File: config.mk
export PLATFORM = asap7
export DESIGN_NAME = pc_alu_core
export DESIGN_NICKNAME = d
export VERILOG_FILES = /design/src/rtl/pc_alu_core.sv
export SDC_FILE = /design/constraint.sdc
export NUM_CORES = 1
export LEC_CHECK = 0
export BUFFER_PORTS_ARGS = -buffer_cell BUFx2_ASAP7_75t_R
export CORE_ASPECT_RATIO = 1.2
export CORE_MARGIN = 1
export CORE_UTILIZATION = 60
export CORNER = WC
export DETAILED_ROUTE_END_ITERATION = 10
export PLACE_DENSITY = 0.91
export SYNTH_ARGS = -nofsm -noshare
export SYNTH_HDL_FRONTEND = slang
export SYNTH_SLANG_ARGS = --single-unit
File: constraint.sdc
# times in ps, capacitances in fF
create_clock -name clk -period 670 [get_ports clk]
set_input_delay 67 -clock clk [delete_from_list [all_inputs] [get_ports clk]]
set_output_delay 67 -clock clk [all_outputs]
set_load 0.5 [all_outputs]
File: src/rtl/pc_alu_core.sv
// pc_alu_core: 4-bit PC sequencing a fixed 16-entry control ROM that selects an 8-bit ALU op on a/b.
// Optional build macro ALU_OUT_REG_EN registers alu_result/zero for one cycle of latency.
module pc_alu_core #(
    parameter int DATA_W = 8,
    parameter int PC_W   = 4
) (
    input  logic              clk,
    input  logic              reset,
    input  logic [PC_W-1:0]   pc_in,
    input  logic              pc_load,
    input  logic [DATA_W-1:0] a,
    input  logic [DATA_W-1:0] b,
    output logic [DATA_W-1:0] alu_result,
    output logic              zero
);

    typedef enum logic [PC_W-1:0] {
        OP_ADD  = 'd0,
        OP_SUB  = 'd1,
        OP_AND  = 'd2,
        OP_OR   = 'd3,
        OP_XOR  = 'd4,
        OP_SLL  = 'd5,
        OP_SRL  = 'd6,
        OP_SRA  = 'd7,
        OP_SLT  = 'd8,
        OP_SLTU = 'd9
    } op_e;

    logic [PC_W-1:0]   pc_d, pc_q;
    op_e               op;
    logic [DATA_W-1:0] alu_result_d;
    logic              zero_d;

    always_comb begin
        pc_d = pc_q + 1'b1;
        if (reset) begin
            pc_d = '0;
        end else if (pc_load) begin
            pc_d = pc_in;
        end
    end

    always_ff @(posedge clk) begin
        pc_q <= pc_d;
    end

    // ROM contents are the identity map, so the opcode is the PC itself; 10..15 fall to reserved.
    always_comb begin
        op = op_e'(pc_q);
    end

    always_comb begin
        alu_result_d = '0;
        case (op)
            OP_ADD:  alu_result_d = a + b;
            OP_SUB:  alu_result_d = a - b;
            OP_AND:  alu_result_d = a & b;
            OP_OR:   alu_result_d = a | b;
            OP_XOR:  alu_result_d = a ^ b;
            OP_SLL:  alu_result_d = a << b[2:0];
            OP_SRL:  alu_result_d = a >> b[2:0];
            OP_SRA:  alu_result_d = $signed(a) >>> b[2:0];
            OP_SLT:  alu_result_d = {{(DATA_W-1){1'b0}}, ($signed(a) < $signed(b))};
            OP_SLTU: alu_result_d = {{(DATA_W-1){1'b0}}, (a < b)};
            default: alu_result_d = '0;
        endcase
        zero_d = (alu_result_d == '0);
    end

`ifdef ALU_OUT_REG_EN
    logic [DATA_W-1:0] alu_result_q;
    logic              zero_q;

    always_ff @(posedge clk) begin
        if (reset) begin
            alu_result_q <= '0;
            zero_q       <= 1'b1;
        end else begin
            alu_result_q <= alu_result_d;
            zero_q       <= zero_d;
        end
    end

    assign alu_result = alu_result_q;
    assign zero       = zero_q;
`else
    assign alu_result = alu_result_d;
    assign zero       = zero_d;
`endif

endmodule

File: asap7_excerpts/config.mk
# From asap7/config.mk (excerpt)
# A value set with ?= is a default, which the design's own settings replace.
export DONT_USE_CELLS          = *x1p*_ASAP7* *xp*_ASAP7*
export DONT_USE_CELLS          += SDF* ICG*
export PLACE_DENSITY ?= 0.60
export MIN_ROUTING_LAYER       ?= M2
export MIN_CLK_ROUTING_LAYER   ?= M4
export MAX_ROUTING_LAYER       ?= M7
File: asap7_excerpts/tech.lef
# From asap7/lef/asap7_tech_1x_201209.lef (excerpt)
LAYER M1
  TYPE ROUTING ;
  DIRECTION VERTICAL ;
  PITCH 0.036 ;
  WIDTH 0.018 ;
END M1
LAYER M2
  TYPE ROUTING ;
  DIRECTION HORIZONTAL ;
  WIDTH 0.018 ;
  PITCH 0.045 0.036 ;
END M2
LAYER M3
  TYPE ROUTING ;
  DIRECTION VERTICAL ;
  PITCH 0.036 ;
  WIDTH 0.018 ;
END M3
LAYER M4
  TYPE ROUTING ;
  DIRECTION HORIZONTAL ;
  PITCH 0.048 ;
  WIDTH 0.024 ;
END M4
LAYER M5
  TYPE ROUTING ;
  DIRECTION VERTICAL ;
  PITCH 0.048 ;
  WIDTH 0.024 ;
END M5
LAYER M6
  TYPE ROUTING ;
  DIRECTION HORIZONTAL ;
  PITCH 0.064 ;
  WIDTH 0.032 ;
END M6
LAYER M7
  TYPE ROUTING ;
  DIRECTION VERTICAL ;
  PITCH 0.064 ;
  WIDTH 0.032 ;
  TYPE ROUTING ;
  DIRECTION VERTICAL ;
END M7
# From asap7/lef/asap7sc7p5t_28_R_1x_220121a.lef (excerpt)
SITE asap7sc7p5t
  CLASS CORE ;
  SIZE 0.054 BY 0.270 ;
END asap7sc7p5t
File: asap7_excerpts/setRC.tcl
# From asap7/setRC.tcl (excerpt)
# kohm/um and fF/um, for estimates until the routed wires are extracted.
set_layer_rc -layer M2 -resistance 4.62311E-02 -capacitance 1.84542E-01
set_layer_rc -layer M3 -resistance 3.63251E-02 -capacitance 1.53955E-01
set_layer_rc -layer M4 -resistance 2.03083E-02 -capacitance 1.89434E-01
set_layer_rc -layer M5 -resistance 1.93005E-02 -capacitance 1.71593E-01
set_layer_rc -layer M6 -resistance 1.18619E-02 -capacitance 1.76146E-01
set_layer_rc -layer M7 -resistance 1.25311E-02 -capacitance 1.47030E-01
set_wire_rc -signal -resistance 3.23151E-02 -capacitance 1.73323E-01
set_wire_rc -clock -resistance 5.13971E-02 -capacitance 1.44549E-01
File: asap7_excerpts/cells.lib
/* Excerpt of the cell library that the flow read, with its values unchanged. It holds, for a
   selection of cell families, the type with the most total area after synthesis (run 1). It also
   covers part of the worst setup path after synthesis (run 1). Delay tables are given for some arcs
   of that path. Where several tables fit an arc's edges, the slowest sets its delay; tables that
   set no delay on this path are left out. The other tables are samples, cut to their first index
   points. Units and nominal conditions, the same in each file, are given once. Other cells,
   attributes and tables are omitted. */
/* asap7/lib/NLDM/asap7sc7p5t_AO_RVT_SS_nldm_211120.lib.gz */
library (asap7sc7p5t_AO_RVT_SS_nldm_211120) {
  delay_model : table_lookup;
  capacitive_load_unit (1,ff);
  leakage_power_unit : "1pW";
  time_unit : "1ps";
  voltage_unit : "1V";
  input_threshold_pct_fall : 50;
  input_threshold_pct_rise : 50;
  nom_temperature : 100;
  nom_voltage : 0.63;
  output_threshold_pct_fall : 50;
  output_threshold_pct_rise : 50;
  slew_lower_threshold_pct_fall : 10;
  slew_lower_threshold_pct_rise : 10;
  slew_upper_threshold_pct_fall : 90;
  slew_upper_threshold_pct_rise : 90;
  operating_conditions (PVT_0P63V_100C) {
    process : 1;
    temperature : 100;
    voltage : 0.63;
  }
  cell (AO21x1_ASAP7_75t_R) {
    area : 0.08748;
    leakage_power () {
      value : 1595.57;
    }
    pin (Y) {
      direction : output;
      function : "(A1 * A2) + (B)";
    }
    pin (A1) {
      direction : input;
      capacitance : 0.514506;
      rise_capacitance : 0.514506;
      fall_capacitance : 0.50706;
    }
    pin (A2) {
      direction : input;
      capacitance : 0.528252;
      rise_capacitance : 0.528014;
      fall_capacitance : 0.528252;
    }
    pin (B) {
      direction : input;
      capacitance : 0.529141;
      rise_capacitance : 0.525341;
      fall_capacitance : 0.529141;
    }
  }
}
/* asap7/lib/NLDM/asap7sc7p5t_INVBUF_RVT_SS_nldm_220122.lib.gz */
library (asap7sc7p5t_INVBUF_RVT_SS_nldm_211120) {
  cell (INVx1_ASAP7_75t_R) {
    area : 0.04374;
    leakage_power () {
      value : 707.158;
    }
    pin (Y) {
      direction : output;
      function : "!A";
    }
    pin (A) {
      direction : input;
      capacitance : 0.578766;
      rise_capacitance : 0.578766;
      fall_capacitance : 0.578112;
    }
  }
}
/* asap7/lib/NLDM/asap7sc7p5t_OA_RVT_SS_nldm_211120.lib.gz */
library (asap7sc7p5t_OA_RVT_SS_nldm_211120) {
  power_lut_template (power_template_7x7_x1) {
    variable_1 : input_transition_time;
    variable_2 : total_output_net_capacitance;
  }
  cell (OA211x2_ASAP7_75t_R) {
    area : 0.11664;
    leakage_power () {
      value : 2244.72;
    }
    pin (Y) {
      direction : output;
      function : "(A1 * B * C) + (A2 * B * C)";
      internal_power () {
        related_pin : "C";
        when : "(!A1 * A2 * B)";
        rise_power (power_template_7x7_x1) {
          index_1 ("5, 10");
          index_2 ("1.44, 2.88");
          values ( \
            "0.144204, 0.147983", \
            "0.143526, 0.147316" \
          );
        }
      }
    }
    pin (A1) {
      direction : input;
      capacitance : 0.452518;
      rise_capacitance : 0.450054;
      fall_capacitance : 0.452518;
    }
    pin (A2) {
      direction : input;
      capacitance : 0.481403;
      rise_capacitance : 0.481403;
      fall_capacitance : 0.480953;
    }
    pin (B) {
      direction : input;
      capacitance : 0.364942;
      rise_capacitance : 0.364942;
      fall_capacitance : 0.359935;
    }
    pin (C) {
      direction : input;
      capacitance : 0.375156;
      rise_capacitance : 0.375156;
      fall_capacitance : 0.368269;
    }
  }
}
/* asap7/lib/NLDM/asap7sc7p5t_SIMPLE_RVT_SS_nldm_211120.lib.gz */
library (asap7sc7p5t_SIMPLE_RVT_SS_nldm_211120) {
  lu_table_template (delay_template_7x7_x1) {
    variable_1 : input_net_transition;
    variable_2 : total_output_net_capacitance;
  }
  power_lut_template (power_template_7x7_x1) {
    variable_1 : input_transition_time;
    variable_2 : total_output_net_capacitance;
  }
  cell (AND2x2_ASAP7_75t_R) {
    area : 0.08748;
    pin (Y) {
      direction : output;
      function : "(A * B)";
      timing () {
        related_pin : "B";
        timing_sense : positive_unate;
        timing_type : combinational;
        cell_rise (delay_template_7x7_x1) {
          index_1 ("5, 10, 20, 40, 80, 160, 320");
          index_2 ("1.44, 2.88, 5.76, 11.52, 23.04, 46.08, 92.16");
          values ( \
            "27.9971, 33.6814, 43.6938, 62.556, 99.6417, 173.513, 321.044", \
            "29.6422, 35.3243, 45.3045, 64.2141, 101.282, 175.126, 322.664", \
            "32.8624, 38.5289, 48.544, 67.4141, 104.511, 178.392, 325.949", \
            "39.1545, 44.7979, 54.791, 73.6516, 110.788, 184.788, 332.309", \
            "48.3686, 54.1786, 64.3634, 83.3068, 120.4, 194.307, 341.884", \
            "61.0362, 67.081, 77.093, 96.362, 133.583, 207.427, 354.98", \
            "77.367, 84.0879, 94.6544, 113.627, 150.68, 225.064, 372.528" \
          );
        }
      }
    }
    pin (A) {
      direction : input;
      capacitance : 0.447496;
      rise_capacitance : 0.447496;
      fall_capacitance : 0.437154;
    }
    pin (B) {
      direction : input;
      capacitance : 0.490388;
      rise_capacitance : 0.489888;
      fall_capacitance : 0.490388;
    }
  }
  cell (FAx1_ASAP7_75t_R) {
    area : 0.20412;
    pin (CON) {
      direction : output;
      function : "(!A * !B) + (!A * !CI) + (!B * !CI)";
      timing () {
        related_pin : "CI";
        timing_sense : negative_unate;
        timing_type : combinational;
        when : "(A * !B)";
        cell_fall (delay_template_7x7_x1) {
          index_1 ("5, 10, 20, 40, 80, 160, 320");
          index_2 ("0.72, 1.44, 2.88, 5.76, 11.52, 23.04, 46.08");
          values ( \
            "19.9923, 26.496, 39.2845, 64.6904, 115.389, 216.713, 419.268", \
            "21.6189, 28.1491, 41.0496, 66.4891, 117.19, 218.527, 421.116", \
            "24.8813, 31.3667, 44.2687, 69.6948, 120.448, 221.717, 424.262", \
            "31.6799, 38.2585, 50.8605, 76.6521, 127.26, 228.32, 430.818", \
            "41.8858, 50.4605, 65.0699, 90.5809, 140.909, 242.211, 444.273", \
            "55.2905, 67.4817, 86.9333, 118.223, 169.359, 269.178, 472.387", \
            "73.302, 89.2543, 116.497, 158.788, 222.967, 325.665, 527.558" \
          );
        }
      }
    }
    pin (SN) {
      direction : output;
      function : "(A * B * !CI) + (A * !B * CI) + (!A * B * CI) + (!A * !B * !CI)";
    }
    pin (A) {
      direction : input;
      capacitance : 1.68142;
      rise_capacitance : 1.68142;
      fall_capacitance : 1.67812;
    }
    pin (B) {
      direction : input;
      capacitance : 1.83977;
      rise_capacitance : 1.83875;
      fall_capacitance : 1.83977;
    }
    pin (CI) {
      direction : input;
      capacitance : 1.3961;
      rise_capacitance : 1.3915;
      fall_capacitance : 1.3961;
    }
  }
  cell (MAJx2_ASAP7_75t_R) {
    area : 0.13122;
    leakage_power () {
      value : 2690.65;
    }
    pin (Y) {
      direction : output;
      function : "(A * B) + (A * C) + (B * C)";
      internal_power () {
        related_pin : "C";
        when : "(!A * B)";
        rise_power (power_template_7x7_x1) {
          index_1 ("5, 10");
          index_2 ("1.44, 2.88");
          values ( \
            "0.109655, 0.114351", \
            "0.107397, 0.11177" \
          );
        }
      }
    }
    pin (A) {
      direction : input;
      capacitance : 0.55588;
      rise_capacitance : 0.555594;
      fall_capacitance : 0.55588;
    }
    pin (B) {
      direction : input;
      capacitance : 1.04623;
      rise_capacitance : 1.03783;
      fall_capacitance : 1.04623;
    }
    pin (C) {
      direction : input;
      capacitance : 0.882621;
      rise_capacitance : 0.882621;
      fall_capacitance : 0.880914;
    }
  }
  cell (NAND2x1_ASAP7_75t_R) {
    area : 0.08748;
    leakage_power () {
      value : 1019.9;
    }
    pin (Y) {
      direction : output;
      function : "(!A) + (!B)";
    }
    pin (A) {
      direction : input;
      capacitance : 0.924899;
      rise_capacitance : 0.924899;
      fall_capacitance : 0.89242;
    }
    pin (B) {
      direction : input;
      capacitance : 0.924444;
      rise_capacitance : 0.924352;
      fall_capacitance : 0.924444;
    }
  }
  cell (XNOR2x2_ASAP7_75t_R) {
    area : 0.16038;
    pin (Y) {
      direction : output;
      function : "(A * B) + (!A * !B)";
      timing () {
        related_pin : "A";
        timing_sense : negative_unate;
        timing_type : combinational;
        when : "!B";
        cell_fall (delay_template_7x7_x1) {
          index_1 ("5, 10, 20, 40, 80, 160, 320");
          index_2 ("1.44, 2.88, 5.76, 11.52, 23.04, 46.08, 92.16");
          values ( \
            "50.7673, 56.3379, 65.3392, 80.7869, 109.402, 165.441, 277.077", \
            "52.5217, 58.1019, 67.1152, 82.5435, 111.156, 167.175, 278.821", \
            "55.9613, 61.532, 70.52, 85.9452, 114.58, 170.627, 282.257", \
            "62.1239, 67.681, 76.6786, 92.1107, 120.769, 176.804, 288.444", \
            "70.9354, 76.5282, 85.5282, 100.951, 129.561, 185.586, 297.196", \
            "83.8612, 89.4026, 98.4174, 113.812, 142.421, 198.468, 310.076", \
            "102.893, 108.437, 117.478, 132.947, 161.579, 217.725, 329.188" \
          );
        }
      }
    }
    pin (A) {
      direction : input;
      capacitance : 0.902191;
      rise_capacitance : 0.901377;
      fall_capacitance : 0.902191;
    }
    pin (B) {
      direction : input;
      capacitance : 0.858791;
      rise_capacitance : 0.858791;
      fall_capacitance : 0.773648;
    }
  }
}
# Cells and area after synthesis (run 1), for the excerpt's cell types
[synth_cells_by_type]
columns = ["lib_cell", "count", "area_um2"]
rows = [
  ["OA211x2", 19, 2.216],
  ["MAJx2", 16, 2.100],
  ["NAND2x1", 23, 2.012],
  ["AO21x1", 20, 1.750],
  ["INVx1", 30, 1.312],
  ["AND2x2", 12, 1.050],
  ["XNOR2x2", 6, 0.962],
  ["FAx1", 3, 0.612],
  ["other types (31)", 167, 19.333],
  ["all cells", 296, 31.347],
]

# Cell delays on the worst setup path before layout (run 1)
# Ideal clock, no wire load.
[synth_path_start]
path_type = "input port to output port"
port_arrival_ps = 67.0
[synth_arcs]
columns = ["lib_cell", "pins", "edge_in_out", "input_slew_ps", "load_cap_fF", "arc_delay_ps"]
rows = [
  ["BUFx6f", "A->Y", "rise->rise", 0.0, 7.91, 24.9],
  ["BUFx12f", "A->Y", "rise->rise", 24.9, 8.01, 29.6],
  ["AND2x2", "B->Y", "rise->rise", 17.0, 1.92, 33.8],
  ["FAx1", "CI->CON", "rise->fall", 21.8, 0.58, 24.2],
  ["INVx1", "A->Y", "fall->rise", 37.2, 2.27, 31.6],
  ["FAx1", "CI->CON", "rise->fall", 41.0, 1.78, 41.6],
  ["MAJx2", "C->Y", "fall->fall", 54.9, 0.88, 52.0],
  ["MAJx2", "C->Y", "fall->fall", 16.4, 1.65, 45.3],
  ["MAJx2", "C->Y", "fall->fall", 20.2, 0.87, 43.5],
  ["OAI21x1", "A2->Y", "fall->rise", 16.2, 1.78, 24.8],
  ["XNOR2x2", "A->Y", "rise->fall", 39.1, 0.78, 59.3],
  ["AOI221x1", "A2->Y", "fall->rise", 15.6, 1.09, 27.5],
  ["AND4x2", "C->Y", "rise->rise", 40.7, 0.50, 54.1],
]
[synth_capture]
arrival_time_ps = 559.1
required_time_ps = 603.0
path_slack_ps = 43.9

==> impl_metrics.py, run 1 <==
metrics = {
    "final_layout": {
        "largest_register_ffs": 4,
        "final_util": 0.669,
        "multiInputGateArea_um2": 25.9,
        "stdcell_area_um2": 34.2,
        "area_delta_synth_final_pct": 9.12,
        "n_fill_cell": 243,
        "ff_latch_area_um2": 1.17,
        "num_antenna_cells": 0,
        "nets": 348,
        "drive_gt1_frac": 0.444,
    },
    "outcome": {
        "outcome": "completed",
    },
    "pwr": {
        "p_total_uw": 63.7,
        "vdd_drop_max_v": 0.000379,
        "powerDensity_nw_per_um2": 1860,
        "leakagePower_nw": 360,
    },
    "worst_setup_path": {
        "cp.arrival_ps": 593,
        "worstSetupPathType": "input port to output port",
        "crit_fanout": 3,
        "end_kind": "output port",
        "startpoint_type": "input port",
        "cp_data_required_time_ps": 603,
    },
    "worst_hold_path": {
        "hold_class": "input port to flop",
    },
    "cts": {
        "postCtsHoldBufs": 0,
        "ctsRootBufferMaster": "BUFx2",
        "cts.clk_slew.worst_paths_ps": 15,
        "htree_levels": 1,
        "tritoncts": "done",
        "clock_latency_ps": 50,
        "cts_max_path_buffers": 2,
        "cts_sinks": 4,
        "cts_buffers": 3,
    },
    "synthesis": {
        "ys_ff_latch": 4,
        "synth_fp_nets": 322,
        "ys_seq_area_frac": 0.0372,
        "synth_top_flop_cell": "DFFHQNx1",
        "synth_cell_types": 39,
        "syn_area_um2": 31.3,
        "yosys_warnings": 1,
        "syn_avg_cell_area_um2": 0.106,
        "synthCells": 296,
        "ys_async_sr_fraction": 0,
    },
    "timing": {
        "finalCritPeriodShare": 0.984,
        "period_minus_slack_ps": 660,
        "setup_violations": 0,
        "report.final.slew_viol_count": 0,
        "skew_ps": 1.48,
        "tightest_slew_ps": 143,
        "final.setup.tns_ps": 0,
        "maxSlewHeadroom": 0.552,
        "max_clock_freq_mhz": 1520,
        "hold_viol": 0,
    },
    "grt": {
        "first_global_vias": 2631,
        "grt_pass1_wl_um": 1200,
        "grt_use_total": 0.107,
        "grt_overflow": 0,
        "grt_max_degree": 35,
    },
    "floorplanning": {
        "ioPinCount": 32,
        "core_um2": 51.2,
        "fp.dieArea_um2": 85.3,
        "die_x_um": 8.60,
        "initial_core_util": 0.613,
        "fp-row-count": 29,
        "die_y_um": 9.92,
    },
    "job": {
        "max-cap-violations": 0,
    },
    "drt": {
        "vias_per_cell": 7.98,
        "vias": 3017,
        "drcViolationCount": 0,
        "drtPass1Iterations": 4,
        "ant_nets": 0,
        "drt_iter0_drc": 98,
        "avgRoutedWirePerCell_um": 2.03,
        "routed_wl_um": 767,
    },
    "placement": {
        "hpwl_um": 603,
        "placed_cell_area_um2": 33.4,
        "gp_congestion": 0.562,
        "io_buffers": 31,
    },
}
==> cell usage after synthesis, drive strengths merged (10+ instances only) <==
library cell  count  area (um2)
OA21             14        1.43
MAJ              16        2.10
AOI21            13        1.52
BUF              29        2.76
AND2             13        1.20
INV              33        1.49
OR3              13        1.14
NAND2            24        2.16
AND3             11       0.962
AO21             20        1.75
AND4             10        1.04
OA211            19        2.22
==> layout by cell type (no fill, tap or decap), types with 4 or more instances in the layout <==
cell type   n
INVx1      29
XOR2x2      7
OR3x1      13
AND4x1      9
OA21x2     14
MAJx2      16
XNOR2x2     6
NAND2x1    23
AND2x2     12
AOI21x1    13
BUFx2      50
DFFHQNx1    4
OR4x1       9
AND3x1     11
AO32x1      9
AO221x1     4
OAI21x1     5
AO21x1     20
AOI211x1    4
OR2x2       6
INVx2       4
NOR2x1      9
OA211x2    19
AOI221x1    4
==> routing by layer <==
layer  part of all wire  up-vias  GRT usage  wire length, um
M1                    -     1117          -                -
M2                 0.30     1568      0.229              230
M3                 0.53      295      0.235              403
M4                 0.14       37     0.0223              109
M5                0.031        0     0.0242               24
M6                    0        0          0                0
M7                    0        -          0                0
==> through the flow <==
step / setup slack, ps / hold WS, ps / instances
after CTS: 0.787 / 37.5 / 372
after global placement: 11.3 / 91.6 / 368
final: 10.5 / 37.1 / 378
after detailed placement: -1.55 / 92.3 / 368
after floorplan: 43.9 / 58.3 / 296
after global routing: -7.79 / 36.5 / 378
==> logic make-up after synthesis <==
| logic type | after synthesis | share of synthesized area |
|---|---|---|
| AND/OR/NAND/NOR | 101 | 0.309 |
| XOR/XNOR | 14 | 0.0721 |
| buffers and inverters | 62 | 0.135 |
| AO/OA/AOI/OAI | 96 | 0.360 |
| flip-flops | 4 | 0.0372 |
| adder cells (fa/ha/maj) | 19 | 0.0865 |
==> power by group <==
part | internal, mW | switching, mW | leakage [nW]
logic | 0.0254 | 0.0259 | 346
clock network | 0.00350 | 0.00223 | 2.83
registers | 0.00603 | 0.000314 | 11.3
total | 0.0349 | 0.0284 | 360
==> worst max-delay path: stages <==
cell	delay (ps)
BUFx2	23
INVx2	13
AND2x2	34
FAx1	36
INVx1	35
FAx1	47
MAJx2	51
MAJx2	40
MAJx2	38
OAI21x1	19
BUFx3	32
MAJx2	41
AOI221x1	30
AND4x2	55
BUFx2	28
==> area by class of cell <==
| cell class | count | area share |
|---|---|---|
| Multi-Input combinational cell | 230 | 0.758 |
| Clock buffer | 3 | 0.00639 |
| Timing Repair Buffer | 50 | 0.108 |
| Tap cell | 58 | 0.0494 |
| Sequential cell | 4 | 0.0341 |
| Inverter | 33 | 0.0439 |
==> final timing paths <==
check                         from                to  slack, ps  cells past startpoint
setup / recovery              a[0]              zero         10                     15
hold reg to reg   op[0]$_SDFF_PP0_  op[0]$_SDFF_PP0_        137                      2
hold / removal               reset  op[3]$_SDFF_PP0_         37                      2
setup reg to reg  op[2]$_SDFF_PP0_  op[3]$_SDFF_PP0_        338                      5
==> repair_timing <==
action	4_1_cts	5_1_grt
setup endpoints to repair	1	1
setup buffers	1	6
pin swaps	1	7
resized for setup	0	2
No activity file was read; power rests on OpenSTA's default activity.
==> run 2, diff against run 1 <==
Settings changed: BUFFER_PORTS_ARGS -buffer_cell BUFx2_ASAP7_75t_R to unset, DONT_BUFFER_PORTS set to 1, PLACE_DENSITY 0.91 to 0.85.
==> run 2 against run 1 <==
Net effect:
- power is 17% lower
- sequential power hardly changed
- largest power group unchanged
- critical endpoint unchanged
- highest routed layer unchanged
- routed wire length is 3.7% lower
- largest cell class unchanged
- worst hold slack worse by 33 ps
==> impl_metrics.py, run 2 (synthesized netlist as in run 1, its figures left out) <==
metrics = {
    "worst_setup_path": {
        "cpPeakStageDelay_ps": 88,
        "crit_buf_inv": 1,
        "startpoint_type": "flop",
        "path_cells": "BUFx2 -> AND2x2 -> AND3x1 -> AO32x1 -> OR4x1 -> NOR3x1 -> AND5x2 -> AND4x2",
        "rrSetupSlack_ps": 329,
        "end_kind": "output port",
        "cp.arrival_ps": 558,
        "critical_path.top_delay_family": "simple AND/OR/NAND/NOR gates",
        "crit_fanout": 18,
        "slowest_stage": "DFFHQNx1",
        "cp_data_required_time_ps": 603,
        "worstSetupPathType": "flop to output port",
    },
    "timing": {
        "grt_setup_unrepaired": "false",
        "final.setup.tns_ps": 0,
        "whs_ps": 4.10,
        "maxSlewHeadroom": 0.583,
        "report.final.slew_viol_count": 0,
        "period_minus_slack_ps": 625,
        "tightest_slew_ps": 134,
        "max_clock_freq_mhz": 1600,
        "hold_viol": 0,
        "finalCritPeriodShare": 0.933,
        "skew_ps": 2.08,
        "setup_violations": 0,
    },
    "floorplanning": {
        "initial_core_util": 0.613,
        "fp-row-count": 29,
        "core_um2": 51.2,
        "ioPinCount": 32,
        "die_x_um": 8.60,
        "fp.dieArea_um2": 85.3,
        "die_y_um": 9.92,
    },
    "final_layout": {
        "drive_gt1_frac": 0.354,
        "instances_no_fill": 335,
        "final_util": 0.606,
        "stdcell_area_um2": 31.0,
        "final_common_cell": "INVx1",
        "largest_register_ffs": 4,
        "n_fill_cell": 266,
        "layout_common_cells": "INVx1 (30), NAND2x1 (23), AO21x1 (20)",
        "area_delta_synth_final_pct": -1.07,
        "num_antenna_cells": 0,
        "nets": 305,
    },
    "grt": {
        "grt_use_m4": 0.0190,
        "grt_max_degree": 37,
        "grt_overflow": 0,
        "grt_util_m3": 0.228,
        "first_global_vias": 2450,
        "grt_pass1_wl_um": 1180,
        "m2_usage": 0.237,
        "grt_use_total": 0.105,
        "grt_busiest_layer": "M2",
    },
    "job": {
        "max-cap-violations": 0,
    },
    "cts": {
        "clock_latency_ps": 51,
        "cts_max_path_buffers": 2,
        "postCtsHoldBufs": 0,
        "cts_sinks": 4,
        "post-cts-setup-buffers": 0,
        "cts.clk_slew.worst_paths_ps": 16,
        "cts-resized-gates": 0,
        "ctsRootBufferMaster": "BUFx2",
        "htree_levels": 1,
        "cts_buffers": 3,
        "tritoncts": "done",
    },
    "placement": {
        "hpwl_um": 581,
        "placed_cell_area_um2": 30.8,
        "io_buffers": 0,
        "gp_congestion": 0.569,
        "place_inst": 332,
    },
    "drt": {
        "routed_wl_um": 739,
        "vias_per_cell": 8.36,
        "vias": 2799,
        "ant_nets": 0,
        "drtPass1Iterations": 4,
        "drcViolationCount": 0,
        "avgRoutedWirePerCell_um": 2.21,
        "drt_iter0_drc": 72,
    },
    "pwr": {
        "vdd_drop_max_v": 0.000274,
        "leakagePower_nw": 314,
        "powerDensity_nw_per_um2": 1710,
    },
    "worst_hold_path": {
        "hold_class": "input port to flop",
    },
    "outcome": {
        "outcome": "completed",
    },
}
-- run 2: cell count changes in the layout (fill, tap and decap cells not counted) --
cell   before  now
BUFx3       3    0
INVx1      29   30
BUFx2      50   10
INVx2       4    3
-- run 2: path summary, 6_finish.rpt --
| check | endpoint | from | depth (start not counted) |
|---|---|---|---|
| max | zero | op[1]$_SDFF_PP0_ | 8 |
| min | op[3]$_SDFF_PP0_ | reset | 1 |
| max reg2reg | op[3]$_SDFF_PP0_ | op[2]$_SDFF_PP0_ | 5 |
| min reg2reg | op[0]$_SDFF_PP0_ | op[0]$_SDFF_PP0_ | 2 |
-- run 2: per-stage QoR --
step | total power, mW | worst slack [ps]
floorplan | 0.0484 | 43.9
global placement | 0.0463 | 66.7
detailed placement | 0.0469 | 55.5
CTS | 0.0528 | 49.5
global route | 0.0553 | 33.2
finish | 0.0531 | 44.6
-- run 2: routing by layer --
| metal | up-vias | routed length (um) |
|---|---|---|
| M6 | 0 | 0 |
| M7 | - | 0 |
| M5 | 0 | 19 |
| M3 | 274 | 373 |
| M4 | 27 | 118 |
| M1 | 1031 | - |
| M2 | 1467 | 228 |
-- run 2: final cells by class --
class	instances	area (um2)	area share
multi-input combinational	230	25.9	0.836
timing repair buffer	7	0.510	0.0165
sequential	4	1.17	0.0376
inverter	33	1.49	0.0480
tap	58	1.69	0.0545
clock buffer	3	0.219	0.00705
-- run 2: power by group --
group | switching [mW] | total (mW) | internal (mW) | leakage (nW)
registers | 0.000343 | 0.00638 | 0.00603 | 11.3
clock network | 0.00238 | 0.00589 | 0.00351 | 2.83
logic | 0.0196 | 0.0408 | 0.0209 | 300
total | 0.0223 | 0.0531 | 0.0304 | 314
==> run 3, diff against run 2 <==
Settings changed: CORE_MARGIN 1 to 1.5, PLACE_DENSITY 0.85 to 0.78, TNS_END_PERCENT set to 10.
==> run 3 against run 2 <==
Net effect:
- via count shrank 0.50%
- sequential cell count is the same
- cell count shrank 1.2%
- global-route usage shrank 2.3 points
- highest routed layer unchanged
==> impl_metrics.py, run 3 (synthesized netlist as in run 1, its figures left out) <==
metrics = {
    "outcome": {
        "outcome": "completed",
    },
    "drt": {
        "drt_iter0_drc": 93,
        "ant_nets": 0,
        "drtPass1Iterations": 4,
        "avgRoutedWirePerCell_um": 2.22,
        "vias_per_cell": 8.41,
        "vias": 2785,
        "routed_wl_um": 736,
        "drcViolationCount": 0,
    },
    "floorplanning": {
        "die_x_um": 9.60,
        "core_um2": 49.4,
        "fp-row-count": 28,
        "die_y_um": 10.9,
        "ioPinCount": 32,
        "initial_core_util": 0.635,
        "fp.dieArea_um2": 105,
    },
    "pwr": {
        "combPwrFrac": 0.764,
        "pwr-share-clk": 0.110,
        "swShare": 0.420,
        "power.switching_uw": 22.2,
        "powerDensity_nw_per_um2": 1710,
        "intPower_uw": 30.3,
        "sequentialPowerShare": 0.126,
        "vdd_drop_max_v": 0.000321,
        "leakagePower_nw": 313,
    },
    "cts": {
        "cts_max_path_buffers": 2,
        "htree_levels": 1,
        "cts.clk_slew.worst_paths_ps": 15,
        "post-cts-setup-buffers": 0,
        "cts_buffers": 3,
        "clock_latency_ps": 50,
        "tritoncts": "done",
        "cts_sinks": 4,
        "ctsRootBufferMaster": "BUFx2",
    },
    "final_layout": {
        "num_antenna_cells": 0,
        "drive_gt1_frac": 0.356,
        "area_delta_synth_final_pct": -1.63,
        "largest_register_ffs": 4,
        "final_common_cell": "INVx1",
        "instances_no_fill": 331,
        "nets": 303,
        "layout_common_cells": "INVx1 (29), NAND2x1 (23), AO21x1 (20)",
        "stdcell_area_um2": 30.8,
        "n_fill_cell": 284,
    },
    "grt": {
        "grt_overflow": 0,
        "first_global_vias": 2293,
        "grt_use_total": 0.0820,
        "grt_pass1_wl_um": 1130,
        "grt_max_degree": 37,
    },
    "worst_setup_path": {
        "cp_data_required_time_ps": 603,
        "end_kind": "output port",
        "cpPeakStageDelay_ps": 123,
        "path_cells": "BUFx2 -> AND4x1 -> AO21x1 -> AO32x1 -> OR4x1 -> NOR3x1 -> AND5x2 -> AND4x2",
        "worstSetupPathType": "flop to output port",
        "slowest_stage": "DFFHQNx2",
        "cp.arrival_ps": 574,
        "worst_r2r_path_depth": 5,
        "crit_fanout": 11,
        "startpoint_type": "flop",
    },
    "timing": {
        "hold_viol": 0,
        "final.setup.tns_ps": 0,
        "finalCritPeriodShare": 0.957,
        "period_minus_slack_ps": 641,
        "maxSlewHeadroom": 0.574,
        "setup_violations": 0,
        "tightest_slew_ps": 136,
        "max_clock_freq_mhz": 1560,
        "skew_ps": 1.18,
        "report.final.slew_viol_count": 0,
        "grt_setup_unrepaired": "false",
    },
    "placement": {
        "io_buffers": 0,
        "place_inst": 328,
        "placed_cell_area_um2": 30.6,
        "gp_congestion": 0.543,
        "hpwl_um": 579,
    },
    "job": {
        "max-cap-violations": 0,
    },
    "worst_hold_path": {
        "hold_class": "input port to flop",
        "hold_path_depth": 1,
    },
}
[run 3: cell count changes in the layout (fill, tap and decap cells not counted), sizes merged]
cell,before,now
BUF,10,8
[run 3: worst max-delay path, delay by kind of cell, from the launching register on]
kind | cells | cell delay, ps
AOI/OAI and AO/OA | 2 | 83
buffers and inverters | 1 | 66
DFF | 1 | 123
and+or+nand+nor | 5 | 247
[run 3: power by group through the flow]
stage                     combinational [mW]  sequential, mW  clock, mW
final                                 0.0403         0.00666    0.00579
after global routing                  0.0419         0.00668    0.00617
after CTS                             0.0401         0.00659    0.00582
after detailed placement              0.0400         0.00671          0
after global placement                0.0398         0.00669          0
after floorplan                       0.0418         0.00657          0
[run 3: layout make-up]
class / count / area (um2) / area share
tap: 56 / 1.63 / 0.0530
multi-input combinational: 230 / 25.9 / 0.841
timing repair buffer: 5 / 0.365 / 0.0118
clock buffer: 3 / 0.219 / 0.00709
sequential: 4 / 1.18 / 0.0383
inverter: 33 / 1.50 / 0.0487
[run 3: metrics by stage]
step	hold WS [ps]	worst slack, ps	utilization	power, mW
global route	1.64	18.4	0.624	0.0548
CTS	3.72	17.2	0.624	0.0525
floorplan	58.3	43.9	-	0.0484
detailed placement	59.2	58.4	0.619	0.0467
finish	3.30	28.8	0.624	0.0528
global placement	59.1	61.4	0.619	0.0465
[run 3: repair_timing]
item / CTS / global route
hold buffers: 0 / 0
resized for setup: 0 / 2
setup endpoints to repair: 0 / 1
[run 3: routing by layer]
metal / GRT usage / routed length [um] / vias to the layer above
M1: - / - / 1027
M2: 0.193 / 244 / 1473
M3: 0.165 / 362 / 264
M4: 0.0192 / 105 / 21
M5: 0.0180 / 23 / 0
M6: 0 / 0 / 0
M7: 0 / 0 / -
[run 3: worst paths after layout]
check	to	slack (ps)	startpoint
worst min-delay path	op[3]$_SDFF_PP0_	3	reset
worst max register to register	op[3]$_SDFF_PP0_	310	op[1]$_SDFF_PP0_
worst max-delay path	zero	29	op[1]$_SDFF_PP0_
worst min register to register	op[0]$_SDFF_PP0_	136	op[0]$_SDFF_PP0_
